`src/rtl/led_pkg.sv`:
```
// Shared definitions for the LED pattern generator: the channel mode encoding
// and the LED level each mode starts with after a mode change.
// Latency: n/a (declarations only). Backpressure: n/a.
package led_pkg;

    typedef enum logic [1:0] {
        MODE_OFF     = 2'b00,
        MODE_ON      = 2'b01,
        MODE_BLINK   = 2'b10,
        MODE_ONESHOT = 2'b11
    } mode_t;

    // Lit/unlit state a channel takes on the cycle after entering a mode.
    function automatic logic mode_init_on(input mode_t m);
        return (m == MODE_ON) || (m == MODE_BLINK);
    endfunction

endpackage

```
`src/rtl/led_channel.sv`:
```
// One LED channel: mode register, trigger edge detect, tick counter, LED flop.
// Latency: led updates one clk after a mode change, consumed tick or trigger edge.
// Backpressure: none; tick and trigger are consumed on the cycle they arrive.
//
// Ports: clk/rst (sync, active-high), enable (freezes tick timing), tick
// (prescaler strobe), mode (2-bit channel mode), period (half-period / pulse
// length in ticks, 0 treated as 1), trigger (oneshot start, rising edge),
// lit (level used while the channel is "on"), led (registered drive).
module led_channel
    import led_pkg::*;
#(
    parameter int PERIOD_W = 8
) (
    input  logic                clk,
    input  logic                rst,
    input  logic                enable,
    input  logic                tick,
    input  logic [1:0]          mode,
    input  logic [PERIOD_W-1:0] period,
    input  logic                trigger,
    input  logic                lit,
    output logic                led
);

    mode_t               mode_in;
    mode_t               mode_q;
    logic                trig_q;
    logic [PERIOD_W-1:0] cnt_q;
    logic [PERIOD_W-1:0] cnt_d;
    logic                on_q;     // blink phase / oneshot active, independent of PWM
    logic                on_d;
    logic [PERIOD_W-1:0] per_eff;
    logic [PERIOD_W-1:0] per_m1;
    logic                step;
    logic                trig_edge;

    assign mode_in   = mode_t'(mode);
    assign per_eff   = (period == '0) ? PERIOD_W'(1) : period;
    assign per_m1    = per_eff - PERIOD_W'(1);
    assign step      = tick & enable;
    assign trig_edge = trigger & ~trig_q;

    always_ff @(posedge clk) begin
        if (rst) begin
            mode_q <= MODE_OFF;
            trig_q <= 1'b0;
            cnt_q  <= '0;
            on_q   <= 1'b0;
            led    <= 1'b0;
        end else begin
            mode_q <= mode_in;
            trig_q <= trigger;
            cnt_q  <= cnt_d;
            on_q   <= on_d;
            led    <= on_d & lit;
        end
    end

    always_comb begin
        cnt_d = cnt_q;
        on_d  = on_q;
        if (mode_in != mode_q) begin
            // A mode change restarts the channel from the new mode's initial state.
            cnt_d = '0;
            on_d  = mode_init_on(mode_in);
        end else begin
            unique case (mode_q)
                MODE_OFF: begin
                    cnt_d = '0;
                    on_d  = 1'b0;
                end
                MODE_ON: begin
                    cnt_d = '0;
                    on_d  = 1'b1;
                end
                MODE_BLINK: begin
                    if (step) begin
                        // >= so that shrinking period mid-count still wraps promptly.
                        if (cnt_q >= per_m1) begin
                            cnt_d = '0;
                            on_d  = ~on_q;
                        end else begin
                            cnt_d = cnt_q + PERIOD_W'(1);
                        end
                    end
                end
                MODE_ONESHOT: begin
                    // A trigger edge beats a coincident tick: the pulse is reloaded.
                    if (trig_edge) begin
                        cnt_d = per_eff;
                        on_d  = 1'b1;
                    end else if (step && on_q) begin
                        cnt_d = cnt_q - PERIOD_W'(1);
                        if (cnt_q == PERIOD_W'(1)) begin
                            on_d = 1'b0;
                        end
                    end
                end
            endcase
        end
    end

endmodule

```
`src/rtl/led_pattern_gen.sv`:
```
// Multi-channel LED driver: shared prescaler tick, per-channel OFF/ON/BLINK/ONESHOT.
// Latency: tick and led are registered; led follows its cause by one clk.
// Backpressure: none; all inputs are sampled every cycle.
//
// Ports: clk, rst (sync, active-high), enable (runs the prescaler), mode
// (2 bits per channel), period (shared, in ticks), trigger (per-channel
// oneshot start), duty (PWM brightness), led (active-high), tick (strobe).
// Build option: define LED_PWM_EN to modulate the lit level with duty.
module led_pattern_gen
    import led_pkg::*;
#(
    parameter int CHANNELS = 10,
    parameter int PRESCALE = 50000,
    parameter int PERIOD_W = 8,
    parameter int PWM_W    = 4
) (
    input  logic                  clk,
    input  logic                  rst,
    input  logic                  enable,
    input  logic [2*CHANNELS-1:0] mode,
    input  logic [PERIOD_W-1:0]   period,
    input  logic [CHANNELS-1:0]   trigger,
    input  logic [PWM_W-1:0]      duty,
    output logic [CHANNELS-1:0]   led,
    output logic                  tick
);

    localparam int              PS_W    = (PRESCALE > 1) ? $clog2(PRESCALE) : 1;
    localparam logic [PS_W-1:0] PS_LAST = PS_W'(PRESCALE - 1);

    logic [PS_W-1:0] ps_cnt;
    logic            lit;

    // Prescaler: holds its count while disabled so timing resumes in phase.
    always_ff @(posedge clk) begin
        if (rst) begin
            ps_cnt <= '0;
            tick   <= 1'b0;
        end else if (enable) begin
            tick   <= (ps_cnt == PS_LAST);
            ps_cnt <= (ps_cnt == PS_LAST) ? '0 : ps_cnt + PS_W'(1);
        end else begin
            tick   <= 1'b0;
        end
    end

`ifdef LED_PWM_EN
    logic [PWM_W-1:0] pwm_cnt;

    // Free-running: brightness keeps working while tick timing is frozen.
    always_ff @(posedge clk) begin
        if (rst) begin
            pwm_cnt <= '0;
        end else begin
            pwm_cnt <= pwm_cnt + PWM_W'(1);
        end
    end

    // All-ones duty must be fully on, which pwm_cnt < duty alone cannot reach.
    assign lit = (duty == '1) || (pwm_cnt < duty);
`else
    logic unused_duty;

    // duty has no effect in this build.
    assign unused_duty = ^duty;
    assign lit         = 1'b1;
`endif

    for (genvar i = 0; i < CHANNELS; i++) begin : g_ch
        led_channel #(
            .PERIOD_W (PERIOD_W)
        ) u_ch (
            .clk     (clk),
            .rst     (rst),
            .enable  (enable),
            .tick    (tick),
            .mode    (mode[2*i +: 2]),
            .period  (period),
            .trigger (trigger[i]),
            .lit     (lit),
            .led     (led[i])
        );
    end

endmodule

```
`config.mk`:
```
export PLATFORM = ihp-sg13g2
export DESIGN_NAME = led_pattern_gen
export DESIGN_NICKNAME = d
export VERILOG_FILES = /design/src/rtl/led_pkg.sv /design/src/rtl/led_channel.sv /design/src/rtl/led_pattern_gen.sv
export SDC_FILE = /design/constraint.sdc
export NUM_CORES = 1
export LEC_CHECK = 0
export ABC_AREA = 1
export BUFFER_PORTS_ARGS = -buffer_cell sg13g2_buf_2
export CAP_MARGIN = 0
export CORE_UTILIZATION = 55
export DETAILED_ROUTE_END_ITERATION = 16
export HOLD_SLACK_MARGIN = 0.12
export PLACE_DENSITY = 0.73
export SYNTH_ARGS = -nofsm -noshare
export SYNTH_HDL_FRONTEND = slang
export SYNTH_SLANG_ARGS = --single-unit
```
`constraint.sdc`:
```
create_clock -name clk -period 2.3 [get_ports clk]
set_clock_uncertainty 0.2 [all_clocks]
set_input_delay 0.345 -clock clk [delete_from_list [all_inputs] [get_ports clk]]
set_output_delay 0.345 -clock clk [all_outputs]
set_load 0.03 [all_outputs]
```
After elaboration in Yosys (flattened, before gate mapping)
Cells that the tools add are included.

Add/sub/neg operators: 22. Multiply operators: 0. Divide/modulo/power cells: 0. $lt $le $gt $ge: 10. Equality and inequality tests: 131. Shift operators: 0. Muxes and demuxes: 122. Bitwise logic cells: 32. Reductions and logical operators: 72.

Operator list (number): 2-to-1 mux 8 bit (41); case mux 8 bit (3 select lines) (10); subtractor 8 x 1 -> 8 bit, second input constant (11); adder 8 x 1 -> 8 bit, second input constant (10); == test 8 x 1 -> 1 bit, second input constant (10); >= comparator 8 bit (10); inequality test 4 x 1 -> 1 bit, second input constant (20); inequality test 3 x 1 -> 1 bit, second input constant (21); == test 2 bit, second input constant (30); 2-to-1 mux 1 bit (60); OR reduction 2 bit (21); == test 2 x 1 -> 1 bit, second input constant (20); case mux 1 bit (4 select lines) (10); AND reduction 4 bit (10); inequality test 3 x 2 -> 1 bit, second input constant (9); NOT 1 bit (21); logical NOT 2 bit (10); inequality test 2 bit (10); AND reduction 2 bit (10); inequality test 2 bit, second input constant (9); adder 16 x 1 -> 16 bit, second input constant (1); == test 16 bit, second input constant (1); 2-to-1 mux 16 bit (1); AND 1 bit (11); other kinds (4) (22).

Register bits after elaboration: 137. Bits in latches: 0. RAM bits: 0. Memory bits (read-only): 0. Input port bits: 45. Memories kept: 0.

Logic depth before layout (Yosys ltp)
Gate-level depths: netlist of run 1.

Depth in word-level cells: 8. Mapped depth: 23. Gate-level depth less buffers: 20.

By module
Synthesis of run 1 repeated with hierarchy kept, for this count alone.

Cells, all modules: 1982. Area total of the unflattened synthesis: 23287.4 µm².

Modules (own cells, without submodules): led_channel (instances 10, cells an instance 189, area an instance 2182.7 µm²); led_pattern_gen (instances 1, cells an instance 92, area an instance 1460.6 µm²).

Worst setup path after synthesis of run 1
OpenSTA, ideal clock, no wires.

Path kind: input port to flip-flop. From: input period[6]. To: register g_ch[0].u_ch.led. Library setup time: 118 ps. Data arrival time: 1619 ps. Required time: 1982 ps. Slack: 363 ps. Stages: 20. Path buffers: 4. Cell sequence: buf_4 > nor2_1 > nand2_1 > nor2_1 > nor2b_2 > buf_8 > nand2_2 > inv_4 > nand3_1 > nand2b_2 > and2_1 > buf_8 > buf_16 > a22oi_1 > nand2_2 > nand2_2 > nand2_2 > nand2_1 > nand2_2 > nor2b_2.

Word-level cells in the longest chain between the ends: 6.

Ends and longest elaborated chain: start: declaration (line led_pattern_gen.sv:21) `input logic [PERIOD_W-1:0] period,`; logical NOT 8 bit (line led_channel.sv:38) `assign per_eff = (period == '0) ? PERIOD_W'(1) : period;`; 2-to-1 mux 8 bit (*) (line led_channel.sv:38); subtractor 8 x 1 -> 8 bit (*) (line led_channel.sv:39) `assign per_m1 = per_eff - PERIOD_W'(1);`; >= comparator 8 bit (*) (line led_channel.sv:79) `if (cnt_q >= per_m1) begin`; inequality test 3 x 1 -> 1 bit (no source line) (*); AND reduction 4 bit (no source line) (*); end signal: assignment (line led_channel.sv:55) `led <= on_d & lit;`; end: declaration (line led_channel.sv:22) `output logic led`.

Every way passes the cells marked *; elsewhere a longest branch is shown, timed or not. A chain may end at the register's enable or synchronous reset.

Final worst setup path of run 1
From: register ps_cnt[3]. To: register ps_cnt[15].

Word-level cells in the longest chain between the ends: 2. Elaborated cells on any way between the ends: 3. Those cells by class: 1 x add/sub; 1 x eq/ne; 1 x mux.

Ends and longest elaborated chain: start: declaration (line led_pattern_gen.sv:31) `logic [PS_W-1:0] ps_cnt;`; start signal: assignment (line led_pattern_gen.sv:41) `ps_cnt <= (ps_cnt == PS_LAST) ? '0 : ps_cnt + PS_W'(1);`; adder 16 x 1 -> 16 bit / == test 16 bit (equally long branches) (line led_pattern_gen.sv:41); 2-to-1 mux 16 bit (*) (line led_pattern_gen.sv:41).

Marks and branches as above.

==> results.md, run 1 <==
STA:
- The fmax is 502 MHz.
- The setup TNS is 0 ns.
- The part of the cycle the worst path needs is 86.7%.
- The hold violation total from the final report is 0.
- Measured against its own limit, the worst slew margin works out to 77.0%.
- The slew at the pin closest to its max-slew limit is 0.578 ns.
- The setup violation total in the final timing report is 0.
- Hold is met by 0.122 ns.
- The max-fanout violation count was 1.
- The clock period minus worst slack is 1.99 ns.
- Setup repair after global routing left no endpoint under its margin.
- The number of max-slew violations in the final report is 0.

Power and ir drop:
- The share of total power consumed by net switching is 21.3%.
- The clock network accounts for 41.2% of the total power.
- Internal power comes to 5.74 mW.
- The worst supply voltage drop on vdd is 0.00718 V.
- The analysis attributes to cell leakage a power of 910 nW.
- For this design the ratio of total power to cell area is 306 nW/um^2.
- The power dissipated by switching net loads is 1.55 mW.
- Sequential cells burn 46.6% of the power.
- Combinational cells account for 12.2% of the total power.

Cells and area:
- Compared with the post-synthesis result, the final layout area differs by 15.7%.
- The multi-input combinational cells in the finished layout cover a total of 11500 sq um.
- The post-layout net count is 2040.
- Summing all non-filler instances in the final layout gives an area of 23800 sq um.
- Summing all flip-flop and latch instances after layout gives 6710 sq um.
- The share of layout cells above drive strength 1 is 9.69%.
- The filler cell count is 1976.
- The diode insertion count for antenna repair is 0.

Synthesis:
- The fraction of the mapped netlist area in simple logic gates is 32.0%.
- Sorting the synthesized cells by how often they occur yields 346 x sg13g2_nand2_1, 241 x sg13g2_nor2_1, 203 x sg13g2_a21oi_1.
- Ranked by total cell area, the synthesized netlist is headed by sg13g2_dfrbpq_1 33%, sg13g2_nand2_1 12%, sg13g2_a21oi_1 9.0%.
- In this run, synthesis produced a sequential element count of 137.
- The number of different library cells in the post-synthesis netlist is 32.
- The gate count of the mapped netlist is 1746.
- The share of cell area taken by muxes after synthesis is 0%.
- The complex-gate fraction of the synthesized area is 19.5%.
- Summing every instance area after synthesis gives 20600 sq um.
- The biggest area contributor in the post-synthesis netlist is sg13g2_dfrbpq_1.
- A synthesized cell averages 11.8 sq um.
- Sequential elements use 32.6% of the synthesized area.
- The synthesized netlist devotes 4.52% of its cell area to XOR and XNOR gates.
- The most used flip-flop cell after synthesis is sg13g2_dfrbpq_1.
- Summed over its instances, the top area cell type makes up 32.6% of the synthesized netlist area.
- The most frequent cell after synthesis is sg13g2_nand2_1.
- For this run, the number of Yosys warnings is 1.
- The combinational family with the most area after synthesis is simple AND/OR/NAND/NOR gates.

Placed design:
- During placement, the flow inserted port buffers numbering 51.
- The congestion estimate from routability-driven global placement came to 0.488.
- The detailed placer's ending HPWL is 32200 microns.
- After detailed placement, the total cell area comes to 21500 sq um.

Route:
- The first routing iteration left 807 violations.
- The via-per-instance ratio is 5.84.
- The via count is 11700.
- After detailed routing, the number of remaining DRC violations is 0.
- The number of nets with antenna violations after routing is 0.
- Dividing the detail-routed wire length by the instance count gives 22.2 microns.
- The iteration count of the initial detailed-routing pass is 5.
- Summed over all layers, the routed wires come to 44500 microns.

CTS:
- The number of buffers between clock root and the deepest sink is 3.
- The post-cts repair resize count is 0.
- Buffers added to address setup during post-CTS repair amount to 0.
- Clock-pin slew was measured on the worst setup and hold paths at 0.03 ns.
- In this run, CTS created clock tree buffers numbering 49.
- The quantity of hold-fixing buffers added after cts is 43.
- The maximum level of the CTS H-tree is 5.
- Clock tree synthesis selected as its root buffer the cell sg13g2_buf_8.
- The clock insertion delay at the later pin of the skew report is 0.37 ns.
- The clock sink count is 137.
- TritonCTS built the clock tree.

Critical path:
- The cell occurring most often along the worst timing path is sg13g2_nand2_1.
- STA puts the critical path data arrival time at 2.04 ns.
- The signal on the critical path passes through dlygate4sd3_1 -> inv_1 -> nor2_2 -> nand2_1 -> nor2b_1 -> inv_1 -> nor2_1 -> nand2_1 -> nor2b_2 -> nand4_1 -> nor2b_2 -> nand2_1 -> inv_2 -> nand2_1 -> nor2b_2 -> xnor2_1 -> nor2_1.
- Among cell families on the critical path, the largest total delay comes from simple AND/OR/NAND/NOR gates.
- The critical-path maximum fanout is 4.
- The reg2reg setup slack is 0.31 ns.
- Data on the critical path is required at its endpoint by 2.35 ns.
- The slowest library cell on the worst path is sg13g2_dlygate4sd3_1.
- The worst setup path is captured at a flop.
- The critical path start-end classification is flop to flop.
- The critical path's largest stage delay is 0.36 ns.
- The nature of the critical path startpoint is a flop.
- The number of buffers and inverters on the critical path is 4.

Die:
- The number of tapcells is 0.
- The die is 228 microns tall.
- The number of rows created at floorplan is 50.
- Pin placement for this block handled 56 I/O pins.
- The die covers 52200 sq um.
- In this run the horizontal extent of the chip is 228 microns.
- The area of the placeable core is 36500 sq um.
- The initial core utilization is 56.4%.

GRT:
- The initial antenna violation count is 0.
- The total track usage is 11.5%.
- The number of global-route vias before repair is 11500.
- Entering global routing, the biggest net connects 17 pins.
- The overall overflow remaining after global route is 0.
- The global-route wire length before repair is 71500 microns.

Outcome:
- The flow ran to the end, but the final reports show violations.
- The final reports fail on max-fanout violations.

Run:
- The number of violations of the max-capacitance limit is 0.

Hold path:
- The worst hold path belongs to the class flop to flop.
[sequential cells by signal, indices dropped and copies added (netlist names)]
signal / count
tick: 1
ps_cnt: 16
g_ch.u_ch.mode_q: 20
g_ch.u_ch.led: 7
g_ch.u_ch.trig_q: 10
g_ch.u_ch.on_q: 3
g_ch.u_ch.cnt_q: 80
[worst register-to-register path, stage by stage (launching register included)]
cell,delay (ns)
sg13g2_dfrbpq_1,0.16
sg13g2_dlygate4sd3_1,0.36
sg13g2_inv_1,0.05
sg13g2_nor2_2,0.06
sg13g2_nand2_1,0.07
sg13g2_nor2b_1,0.06
sg13g2_inv_1,0.05
sg13g2_nor2_1,0.06
sg13g2_nand2_1,0.08
sg13g2_nor2b_2,0.09
sg13g2_nand4_1,0.13
sg13g2_nor2b_2,0.09
sg13g2_nand2_1,0.08
sg13g2_inv_2,0.05
sg13g2_nand2_1,0.08
sg13g2_nor2b_2,0.07
sg13g2_xnor2_1,0.10
sg13g2_nor2_1,0.04
[cell families after synthesis]
family,count (synthesis)
simple gates,816
flops,137
xor+xnor,64
compound gates,405
other cells,1
buf+inv,323
[metrics by stage]
stage	total power [mW]	utilization, %	setup WS [ns]	std cells
after detailed placement	4.25	59.0	0.0100	1901
after global routing	7.54	65.2	0.111	2002
final	7.29	65.2	0.306	2002
after floorplan	4.05	-	0.363	1882
after global placement	4.23	59.0	0.0884	1901
after CTS	7.29	65.2	0.292	2002
[layer usage]
layer | up-vias | GRT usage [%] | routed length (microns)
Metal1 | 6139 | - | -
Metal4 | 6 | 0.461 | 2490
Metal3 | 391 | 18.4 | 19400
Metal5 | - | 0 | 55
Metal2 | 5158 | 28.1 | 22500
[path summary, 6_finish.rpt]
kind | start | to | cells past startpoint
min | ps_cnt[15] | ps_cnt[15] | 2
min reg2reg | ps_cnt[15] | ps_cnt[15] | 2
max reg2reg | ps_cnt[3] | ps_cnt[15] | 17
max | ps_cnt[3] | ps_cnt[15] | 17
[layout by cell type, fill, tap and decap left out]
cell and n:
sg13g2_tiehi 137, sg13g2_xnor2_1 56, sg13g2_nand2b_1 9, sg13g2_a221oi_1 55
sg13g2_dfrbpq_1 137, sg13g2_buf_1 57, sg13g2_a21oi_1 203, sg13g2_and2_1 4
sg13g2_nand2_2 38, sg13g2_buf_2 61, sg13g2_nor2b_2 15, sg13g2_xor2_1 8
sg13g2_nor4_1 6, sg13g2_nand2_1 346, sg13g2_inv_2 3, sg13g2_nand4_1 5
sg13g2_nor2_1 241, sg13g2_nor3_1 31, sg13g2_a22oi_1 15, sg13g2_o21ai_1 131
sg13g2_dlygate4sd3_1 43, sg13g2_buf_16 16, sg13g2_buf_8 34, sg13g2_nor2b_1 31
sg13g2_inv_1 211, sg13g2_nand3b_1 16, sg13g2_a21oi_2 1, sg13g2_nand3_1 65
sg13g2_nand2b_2 5, sg13g2_inv_4 14, sg13g2_buf_4 4, sg13g2_nor2_2 3
sg13g2_or2_1 1
[cell type report]
type	count	area share, %
clock buffer	49	6.32
clock inverter	9	0.206
timing repair buffer	166	7.36
tie	137	4.18
sequential	137	28.2
multi-input combinational	1285	48.4
inverter	219	5.35
[power by group through the flow]
stage	registers (mW)	clock network (mW)	logic, mW
finish	3.40	3.00	0.889
global route	3.41	3.14	0.993
CTS	3.40	3.02	0.875
detailed placement	3.42	0	0.828
global placement	3.42	0	0.806
floorplan	3.39	0	0.666
Power figures use the tool's default switching activity.
==> inputs of run 2 (changes only) <==
--- a/config.mk
+++ b/config.mk
@@ -14,4 +14,5 @@
 export PLACE_DENSITY = 0.73
 export SYNTH_ARGS = -nofsm -noshare
 export SYNTH_HDL_FRONTEND = slang
+export SYNTH_HIERARCHICAL = 1
 export SYNTH_SLANG_ARGS = --single-unit
==> run 2 against run 1 <==
The flow still finishes with violations (max-fanout violations). First-iteration DRC count increased by 5.0%. Flip-flop and latch count increased by 10. Via count increased by 19%. Cell count increased by 20%.
==> results.md, run 2 <==
Outcome:
- Outcome: finished with violations (unchanged).
- Violations in the final reports: max-fanout violations (unchanged).

GRT:
- The initial antenna violation count is 0 (unchanged).
- The pin count of the biggest net entering global routing was 17 (unchanged).
- The overall overflow remaining after global route is 0 (unchanged).
- The number of global-route vias before repair is 13300 (was 11500).
- The total track usage is 10.9% (was 11.5%).
- The global-route wire length before repair is 78400 microns (was 71500 microns).

Power and ir drop:
- The total power draw is 7.58 mW (was 7.29 mW).
- The internal power came to 6.00 mW (was 5.74 mW).
- The part of the total power dissipated in sequential elements is 47.9% (was 46.6%).
- The power density over cell area was 269 nW/um^2 (was 306 nW/um^2).
- The share of total power consumed by net switching is 20.9% (was 21.3%).
- The static leakage was 992 nW (was 910 nW).
- The worst supply voltage drop on vdd is 0.0103 V (was 0.00718 V).
- The clock group share of total power came to 40.0% (was 41.2%).
- The combinational share of power is 12.1% (was 12.2%).
- The power dissipated by switching net loads is 1.58 mW (was 1.55 mW).

STA:
- The part of the cycle the worst path needs is 87.5% (was 86.7%).
- The fmax was 497 MHz (was 502 MHz).
- The worst slew slack as a fraction of its limit was 76.4% (was 77.0%).
- The clock period minus worst slack is 2.01 ns (was 1.99 ns).
- The setup violation total in the final timing report is 0 (unchanged).
- The max-fanout violation count is 1 (unchanged).
- The setup TNS is 0 ns (unchanged).
- RSZ-0062 raised after global routing: false (unchanged).
- The slew at the pin closest to its max-slew limit is 0.592 ns (was 0.578 ns).
- The hold violation total from the final report is 0 (unchanged).
- The number of max-slew violations in the final report is 0 (unchanged).

CTS:
- The number of buffers added for setup after CTS was 0 (unchanged).
- The number of buffers between clock root and the deepest sink came to 3 (unchanged).
- The number of buffers inserted during clock tree synthesis is 49 (unchanged).
- The clock sink count is 147 (was 137).
- The root buffer cell is sg13g2_buf_8 (unchanged).
- The clock transition at the register clock pins on the worst setup and hold paths after CTS is 0.03 ns (about the same).
- The clock insertion delay at the later pin of the skew report is 0.37 ns (about the same).
- The maximum level of the CTS H-tree is 5 (unchanged).
- The CTS tree was done (unchanged).

Route:
- The number of nets with antenna violations after routing is 0 (unchanged).
- The number of DRC markers in iteration 0 is 847 (was 807).
- The iteration count of the initial detailed-routing pass came to 5 (unchanged).
- The post-route Metal2 wirelength is 25200 microns (was 22500 microns).
- The length of routed Metal3 wiring is 19500 microns (was 19400 microns).
- The DRC violation count after routing is 0 (unchanged).
- The via count is 13900 (was 11700).
- The total wire length after detailed routing is 47000 microns (was 44500 microns).
- The Metal4 layer wire length in the routed design is 2320 microns (was 2490 microns).
- The via-per-instance ratio came to 5.78 (was 5.84).
- The routed length per placed instance is 19.5 microns (was 22.2 microns).

Critical path:
- The largest delay contributor family on the critical path was simple AND/OR/NAND/NOR gates (unchanged).
- The endpoint required time on the critical path is 2.32 ns (was 2.35 ns).
- The slowest library cell on the worst path is sg13g2_nand3_1 (was sg13g2_dlygate4sd3_1).
- Critical path cell sequence: buf_2 -> buf_2 -> nor2_1 -> nand2_1 -> nor2_2 -> nor3_2 -> nand3_1 -> nand3_1 -> nand2_2 -> nor2_2 -> nand2_2 -> nand2_2 -> nand2_2 -> nor2b_2 -> nand2_1 -> a221oi_1 (was dlygate4sd3_1 -> inv_1 -> nor2_2 -> nand2_1 -> nor2b_1 -> inv_1 -> nor2_1 -> nand2_1 -> nor2b_2 -> nand4_1 -> nor2b_2 -> nand2_1 -> inv_2 -> nand2_1 -> nor2b_2 -> xnor2_1 -> nor2_1).
- The critical path's largest stage delay came to 0.21 ns (was 0.36 ns).
- The reg2reg setup slack was 0.54 ns (was 0.31 ns).
- The combined buffer and inverter count along the critical path was 2 (was 4).
- The nature of the critical path startpoint is an input pin (was flop).
- The cell occurring most often along the worst timing path is sg13g2_nand2_2 (was sg13g2_nand2_1).
- The critical path start-end classification is input pin to flop (was flop to flop).
- The destination of the worst register-to-register timing path is g_ch[8].u_ch/cnt_q[4] (was ps_cnt[15]).
- The number of cell instances on the worst register-to-register path is 7 (was 17).
- The element type at the critical path end is a flop (unchanged).
- The critical-path maximum fanout is 8 (was 4).
- The arrival time at the worst endpoint is 2.04 ns (about the same).
- The launch instance of the worst register-to-register path is tick (was ps_cnt[3]).

Cells and area:
- The register with the most flip-flops was g_ch.u_ch/cnt_q (was g_ch.u_ch.cnt_q).
- The final standard cell utilization of the core was 67.2% (was 65.2%).
- The area growth from synthesis to final layout is 21.0% (was 15.7%).
- The share of layout cells above drive strength 1 is 13.0% (was 9.69%).
- The number of standard cells in the layout, taps in and fillers out is 2408 (was 2002).
- The post-layout net count was 2442 (was 2040).
- The most common cell after layout, fill and taps aside is sg13g2_nand2_1 (unchanged).
- The number of flip-flops in the largest register is 80 (unchanged).
- The final cell area excluding filler cells was 28200 sq um (was 23800 sq um).
- Registers with the most flip-flops: g_ch.u_ch/cnt_q (80), g_ch.u_ch/mode_q (20), ps_cnt (16) (was g_ch.u_ch.cnt_q (80), g_ch.u_ch.mode_q (20), ps_cnt (16)).
- The diode insertion count for antenna repair is 0 (unchanged).
- Commonest cells after routing, fill and taps aside: 380 x sg13g2_nand2_1, 292 x sg13g2_nor2_1, 268 x sg13g2_inv_1 (was 346 x sg13g2_nand2_1, 241 x sg13g2_nor2_1, 211 x sg13g2_inv_1).

Hold path:
- The worst hold path class is flop to flop (unchanged).
- The cell count of the worst hold path is 2 (unchanged).
- The capture endpoint of the worst hold path is ps_cnt[10] (was ps_cnt[15]).
- The startpoint of the lowest-slack hold path is ps_cnt[10] (was ps_cnt[15]).

Placed design:
- The last weighted congestion value of the routability-driven placer is 0.483 (was 0.488).
- The placed cell count is 2307 (was 1901).
- The detailed placer's ending HPWL is 36400 microns (was 32200 microns).
- The post-place instance area is 26000 sq um (was 21500 sq um).
- The number of port buffers was 51 (unchanged).

Synthesis:
- The most frequent cell after synthesis is sg13g2_nand2_1 (unchanged).
- The number of different library cells in the post-synthesis netlist came to 27 (was 32).
- The number of storage elements in the synthesis netlist was 147 (was 137).
- The cell type with the largest total area after synthesis is sg13g2_dfrbpq_1 (unchanged).
- The dominant register cell in the synthesized netlist is sg13g2_dfrbpq_1 (unchanged).
- The per-instance average area after synthesis is 11.7 sq um (was 11.8 sq um).
- Cell types occupying the most area after synthesis: sg13g2_dfrbpq_1 31%, sg13g2_nand2_1 12%, sg13g2_nor2_1 9.1% (was sg13g2_dfrbpq_1 33%, sg13g2_nand2_1 12%, sg13g2_a21oi_1 9.0%).
- The area fraction of the dominant cell type after synthesis was 30.9% (was 32.6%).
- Synth cell count leaders: 380 x sg13g2_nand2_1, 292 x sg13g2_nor2_1, 255 x sg13g2_inv_1 (was 346 x sg13g2_nand2_1, 241 x sg13g2_nor2_1, 203 x sg13g2_a21oi_1).
- The gate count of the mapped netlist was 1982 (was 1746).
- The share of the yosys chip area belonging to registers is 30.9% (was 32.6%).
- The warning count from the yosys run is 13 (was 1).
- The post-synth design cell area is 23300 sq um (was 20600 sq um).

Die:
- The area of the placeable core is 41900 sq um (was 36500 sq um).
- The top-level I/O count is 56 (unchanged).
- The number of rows created at floorplan is 54 (was 50).
- The number of tapcells is 0 (unchanged).
- The height of the die is 241 microns (was 228 microns).
- The die outline area is 58000 sq um (was 52200 sq um).
- The die outline width is 241 microns (was 228 microns).
- The initial core utilization was 55.5% (was 56.4%).

Run:
- The number of violations of the max-capacitance limit is 0 (unchanged).
[run 2: changes by cell type after synthesis, sizes merged, moves of 57 or more]
cell,change
a21oi,-69
nor2,+99
buf,-83
inv,+57
nand2,+57
nand3,+69
[run 2: per-stage QoR]
stage          hold slack [ns]  setup WS [ns]
6_report                 0.120          0.288
5_1_grt                  0.138          0.161
4_1_cts                  0.120          0.325
3_5_place_dp            0.0938        -0.0707
3_3_place_gp            0.0863         0.0230
2_1_floorplan           0.0753          0.592
[run 2: routing by layer]
layer | vias up | global-route usage (%) | part of all wire [%]
Metal5 | - | 0 | 0.10
Metal4 | 9 | 0.121 | 4.9
Metal3 | 471 | 16.2 | 41
Metal2 | 6095 | 28.5 | 54
Metal1 | 7344 | - | -
[run 2: power by group through the flow]
| stage | clock network, mW | registers (mW) | logic (mW) |
|---|---|---|---|
| 2_1_floorplan | 0 | 3.65 | 0.573 |
| 3_3_place_gp | 0 | 3.66 | 0.838 |
| 3_5_place_dp | 0 | 3.66 | 0.861 |
| 4_1_cts | 3.08 | 3.63 | 0.904 |
| 5_1_grt | 3.22 | 3.64 | 1.03 |
| 6_report | 3.04 | 3.63 | 0.916 |
[run 2: cell families (layout without fill, tap and decap cells)]
kind of cell | count (synthesis) | after routing | share of synthesized area [%]
AO/OA/AOI/OAI | 357 | 357 | 17.0
XOR/XNOR | 91 | 91 | 5.67
buffers and inverters | 297 | 577 | 7.27
flip-flops | 147 | 147 | 30.9
other | 11 | 157 | 0.343
AND/OR/NAND/NOR | 1079 | 1079 | 38.8
[run 2: timing repair]
| item | 4_1_cts | 5_1_grt |
|---|---|---|
| gates resized for setup | 0 | 0 |
| hold buffers | 39 | 0 |
| hold endpoints to repair | 56 | 0 |
[run 2: layout make-up]
cell class / instances / area [sq um]
clock buffers: 49 / 1500
clock inverters: 13 / 70.8
fillers: 2239 / 13800
inverters: 276 / 1540
multi-input cells: 1527 / 14300
flip-flops and latches: 147 / 7200
tie cells: 157 / 1140
repair buffers: 239 / 2400
[run 2: how the worst max path moves through the flow]
stage,start,end,slack (ns),depth (start not counted)
2_1_floorplan,period[1],g_ch[0].u_ch/cnt_q[6],0.59,13
3_3_place_gp,period[1],g_ch[4].u_ch/cnt_q[5],0.02,16
3_5_place_dp,period[1],g_ch[2].u_ch/cnt_q[6],-0.07,16
4_1_cts,period[1],g_ch[2].u_ch/cnt_q[6],0.32,16
5_1_grt,period[1],g_ch[2].u_ch/cnt_q[6],0.16,18
6_report,period[1],g_ch[2].u_ch/cnt_q[6],0.29,16
[run 2: worst reg2reg max path, stage by stage, from the launching register on]
cell	delay, ns
sg13g2_dfrbpq_1	0.30
sg13g2_buf_1	0.17
sg13g2_nand2_1	0.06
sg13g2_inv_1	0.07
sg13g2_a221oi_1	0.33
sg13g2_buf_1	0.26
sg13g2_nor2_1	0.08
sg13g2_a221oi_1	0.14
==> inputs of run 3 (changes only) <==
--- a/config.mk
+++ b/config.mk
@@ -12,7 +12,8 @@
 export DETAILED_ROUTE_END_ITERATION = 16
 export HOLD_SLACK_MARGIN = 0.12
 export PLACE_DENSITY = 0.73
+export REMOVE_ABC_BUFFERS = 1
 export SYNTH_ARGS = -nofsm -noshare
 export SYNTH_HDL_FRONTEND = slang
-export SYNTH_HIERARCHICAL = 1
 export SYNTH_SLANG_ARGS = --single-unit
+export TNS_END_PERCENT = 50
==> run 3 against run 2 <==
The run still ends with max-fanout violations unresolved. Sequential share of layout area increased by 2.7 points. Global-route usage increased by 0.36 points. Via count shrank 16%. Sequential power is 6.3% lower. Count of clock-buffer cells in the layout stayed put. Combinational power fell by 3.6%. Flip-flop and latch count shrank 10. Register-to-register slack worse by 0.25 ns. Cell count down 17%. Critical path depth grew 1. First-iteration DRC count decreased by 11%. Setup slack gained 0.0049 ns. Critical path type is now flop to flop. Critical endpoint is now ps_cnt[15]. Highest routed layer unchanged.
==> results.md, run 3 (synthesis results as in run 1) <==
Cells and area:
- The register with the most flip-flops is g_ch.u_ch.cnt_q (was g_ch.u_ch/cnt_q).
- Registers with the most flip-flops: g_ch.u_ch.cnt_q (80), g_ch.u_ch.mode_q (20), ps_cnt (16) (was g_ch.u_ch/cnt_q (80), g_ch.u_ch/mode_q (20), ps_cnt (16)).
- The diode insertion count for antenna repair is 0 (unchanged).
- The final cell area excluding filler cells was 23800 sq um (was 28200 sq um).
- The number of standard cells in the layout, taps in and fillers out was 1996 (was 2408).
- Commonest cells after routing, fill and taps aside: 346 x sg13g2_nand2_1, 241 x sg13g2_nor2_1, 211 x sg13g2_inv_1 (was 380 x sg13g2_nand2_1, 292 x sg13g2_nor2_1, 268 x sg13g2_inv_1).
- The filler cell count was 1999 (was 2239).
- The post-layout net count is 2034 (was 2442).
- The area growth from synthesis to final layout is 15.6% (was 21.0%).
- The number of flip-flops in the largest register was 80 (unchanged).
- The most common cell after layout, fill and taps aside is sg13g2_nand2_1 (unchanged).
- The share of layout cells above drive strength 1 came to 9.97% (was 13.0%).

Die:
- The height of the die is 228 microns (was 241 microns).
- The die outline area is 52200 sq um (was 58000 sq um).
- The initial core utilization is 56.4% (was 55.5%).
- The top-level I/O count is 56 (unchanged).
- The number of rows created at floorplan is 50 (was 54).
- The die outline width is 228 microns (was 241 microns).
- The number of tapcells is 0 (unchanged).
- The area of the placeable core was 36500 sq um (was 41900 sq um).

CTS:
- The CTS tree is done (unchanged).
- The root buffer cell is sg13g2_buf_8 (unchanged).
- The clock sink count was 137 (was 147).
- The clock transition at the register clock pins on the worst setup and hold paths after CTS is 0.03 ns (about the same).
- The number of buffers inserted during clock tree synthesis is 49 (unchanged).
- The number of buffers between clock root and the deepest sink came to 3 (unchanged).
- The clock insertion delay at the later pin of the skew report is 0.37 ns (about the same).
- The post-cts repair resize count is 0 (unchanged).
- The maximum level of the CTS H-tree is 5 (unchanged).

Hold path:
- The cell count of the worst hold path was 2 (unchanged).
- The capture endpoint of the worst hold path is ps_cnt[14] (was ps_cnt[10]).
- The startpoint of the lowest-slack hold path is ps_cnt[14] (was ps_cnt[10]).
- The worst hold path class is flop to flop (unchanged).

Power and ir drop:
- The static leakage is 905 nW (was 992 nW).
- The power density over cell area came to 305 nW/um^2 (was 269 nW/um^2).
- The total power draw came to 7.25 mW (was 7.58 mW).
- The worst supply voltage drop on vdd came to 0.0105 V (was 0.0103 V).

Critical path:
- The destination of the worst register-to-register timing path was ps_cnt[15] (was g_ch[8].u_ch/cnt_q[4]).
- The number of cell instances on the worst register-to-register path is 17 (was 7).
- The endpoint required time on the critical path is 2.35 ns (was 2.32 ns).
- The cell occurring most often along the worst timing path is sg13g2_nand2_1 (was sg13g2_nand2_2).
- The critical-path maximum fanout is 4 (was 8).
- The critical path's largest stage delay is 0.36 ns (was 0.21 ns).
- The launch instance of the worst register-to-register path is ps_cnt[3] (was tick).
- The arrival time at the worst endpoint is 2.06 ns (was 2.04 ns).
- The slowest library cell on the worst path was sg13g2_dlygate4sd3_1 (was sg13g2_nand3_1).
- Critical path cell sequence: dlygate4sd3_1 -> inv_1 -> nor2_2 -> nand2_1 -> nor2b_1 -> inv_1 -> nor2_1 -> nand2_1 -> nor2b_2 -> nand4_1 -> nor2b_2 -> nand2_1 -> inv_2 -> nand2_1 -> nor2b_2 -> xnor2_1 -> nor2_1 (was buf_2 -> buf_2 -> nor2_1 -> nand2_1 -> nor2_2 -> nor3_2 -> nand3_1 -> nand3_1 -> nand2_2 -> nor2_2 -> nand2_2 -> nand2_2 -> nand2_2 -> nor2b_2 -> nand2_1 -> a221oi_1).
- The element type at the critical path end is a flop (unchanged).
- The first element of the critical path is ps_cnt[3] (was period[1]).
- The nature of the critical path startpoint is a flop (was input pin).
- The reg2reg setup slack was 0.29 ns (was 0.54 ns).
- The critical path start-end classification was flop to flop (was input pin to flop).

Placed design:
- The worst setup slack before clock tree synthesis is 0.0621 ns (was -0.0707 ns).
- The last weighted congestion value of the routability-driven placer came to 0.480 (was 0.483).
- The placed cell count is 1902 (was 2307).
- The detailed placer's ending HPWL is 32200 microns (was 36400 microns).
- The post-place instance area is 21600 sq um (was 26000 sq um).
- The number of port buffers is 51 (unchanged).

Outcome:
- Outcome: finished with violations (unchanged).
- Violations in the final reports: max-fanout violations (unchanged).

Route:
- The post-route Metal2 wirelength was 22000 microns (was 25200 microns).
- The routed length per placed instance is 21.8 microns (was 19.5 microns).
- The Metal4 layer wire length in the routed design is 2460 microns (was 2320 microns).
- The via-per-instance ratio is 5.85 (was 5.78).
- The number of DRC markers in iteration 0 is 758 (was 847).
- The total wire length after detailed routing is 43500 microns (was 47000 microns).
- The length of routed Metal3 wiring came to 19000 microns (was 19500 microns).
- The via count is 11700 (was 13900).
- The DRC violation count after routing was 0 (unchanged).
- The iteration count of the initial detailed-routing pass is 4 (was 5).
- The number of nets with antenna violations after routing came to 0 (unchanged).

STA:
- The setup TNS is 0 ns (unchanged).
- The clock period minus worst slack came to 2.01 ns (about the same).
- The slew at the pin closest to its max-slew limit was 0.515 ns (was 0.592 ns).
- The hold violation total from the final report is 0 (unchanged).
- The number of max-slew violations in the final report was 0 (unchanged).
- The worst setup margin is 0.293 ns (was 0.288 ns).
- RSZ-0062 raised after global routing: false (unchanged).
- The max-fanout violation count is 1 (unchanged).
- The fmax was 498 MHz (was 497 MHz).
- The worst slew slack as a fraction of its limit is 79.5% (was 76.4%).
- The setup violation total in the final timing report is 0 (unchanged).
- The part of the cycle the worst path needs came to 87.3% (was 87.5%).

GRT:
- The total track usage is 11.2% (was 10.9%).
- The Metal2 layer usage reported by global route came to 28.1% (was 28.5%).
- The initial antenna violation count is 0 (unchanged).
- The global-route wire length before repair is 69900 microns (was 78400 microns).
- The Metal3 track utilization from global routing is 17.6% (was 16.2%).
- The overall overflow remaining after global route came to 0 (unchanged).
- The routing usage on Metal4 is 0.335% (was 0.121%).
- The busiest layer in global routing was Metal2 (unchanged).
- The number of global-route vias before repair is 11200 (was 13300).
- The pin count of the biggest net entering global routing is 17 (unchanged).

Run:
- The number of violations of the max-capacitance limit is 0 (unchanged).
-- run 3: changes by cell type in the layout (fill, tap and decap cells not counted), moves of 34 or more --
cell	previous run	this run
sg13g2_nor2_1	292	241
sg13g2_xnor2_1	91	56
sg13g2_o21ai_1	91	131
sg13g2_nand3_1	134	65
sg13g2_a221oi_1	111	55
sg13g2_inv_1	268	211
sg13g2_nand2_1	380	346
sg13g2_buf_1	123	53
sg13g2_nor2_2	51	3
sg13g2_a21oi_1	125	203
-- run 3: area by class of cell --
type                       instances  area, sq um  area share, %
inverter                         219         1270           5.36
sequential                       137         6710           28.2
timing repair buffer             160         1730           7.28
tie                              137          994           4.18
clock inverter                     9         49.0          0.206
multi-input combinational       1285        11500           48.4
clock buffer                      49         1500           6.33
-- run 3: metal layers --
metal / part of all wire [%] / vias up
Metal2: 51 / 5156
Metal1: - / 6136
Metal5: 0.078 / -
Metal3: 44 / 386
Metal4: 5.6 / 2
-- run 3: how the worst max path moves through the flow --
stage | end | slack, ns
detailed placement | g_ch[3].u_ch.cnt_q[5] | 0.06
CTS | ps_cnt[15] | 0.29
global placement | g_ch[3].u_ch.cnt_q[5] | 0.05
global route | ps_cnt[15] | 0.09
finish | ps_cnt[15] | 0.29
floorplan | g_ch[0].u_ch.led | 0.32
-- run 3: what timing repair did --
item	4_1_cts	5_1_grt
hold buffers	36	0
hold endpoints to repair	41	0
setup buffers	0	0
-- run 3: power breakdown --
| part | total (mW) | switching [mW] | internal (mW) |
|---|---|---|---|
| Clock | 2.97 | 0.899 | 2.07 |
| Sequential | 3.40 | 0.0625 | 3.34 |
| Combinational | 0.883 | 0.555 | 0.328 |
| Total | 7.25 | 1.52 | 5.73 |
-- run 3: per-stage QoR --
step	utilization, %	hold slack, ns
2_1_floorplan	-	0.0775
3_3_place_gp	59.3	0.0945
4_1_cts	65.2	0.121
3_5_place_dp	59.3	0.101
5_1_grt	65.2	0.138
6_report	65.2	0.115
-- run 3: critical path: cells and delay by family (launching register included) --
family	cells	cell delay [ns]
xor+xnor	1	0.10
flops	1	0.16
buf+inv	4	0.51
simple gates	12	0.92
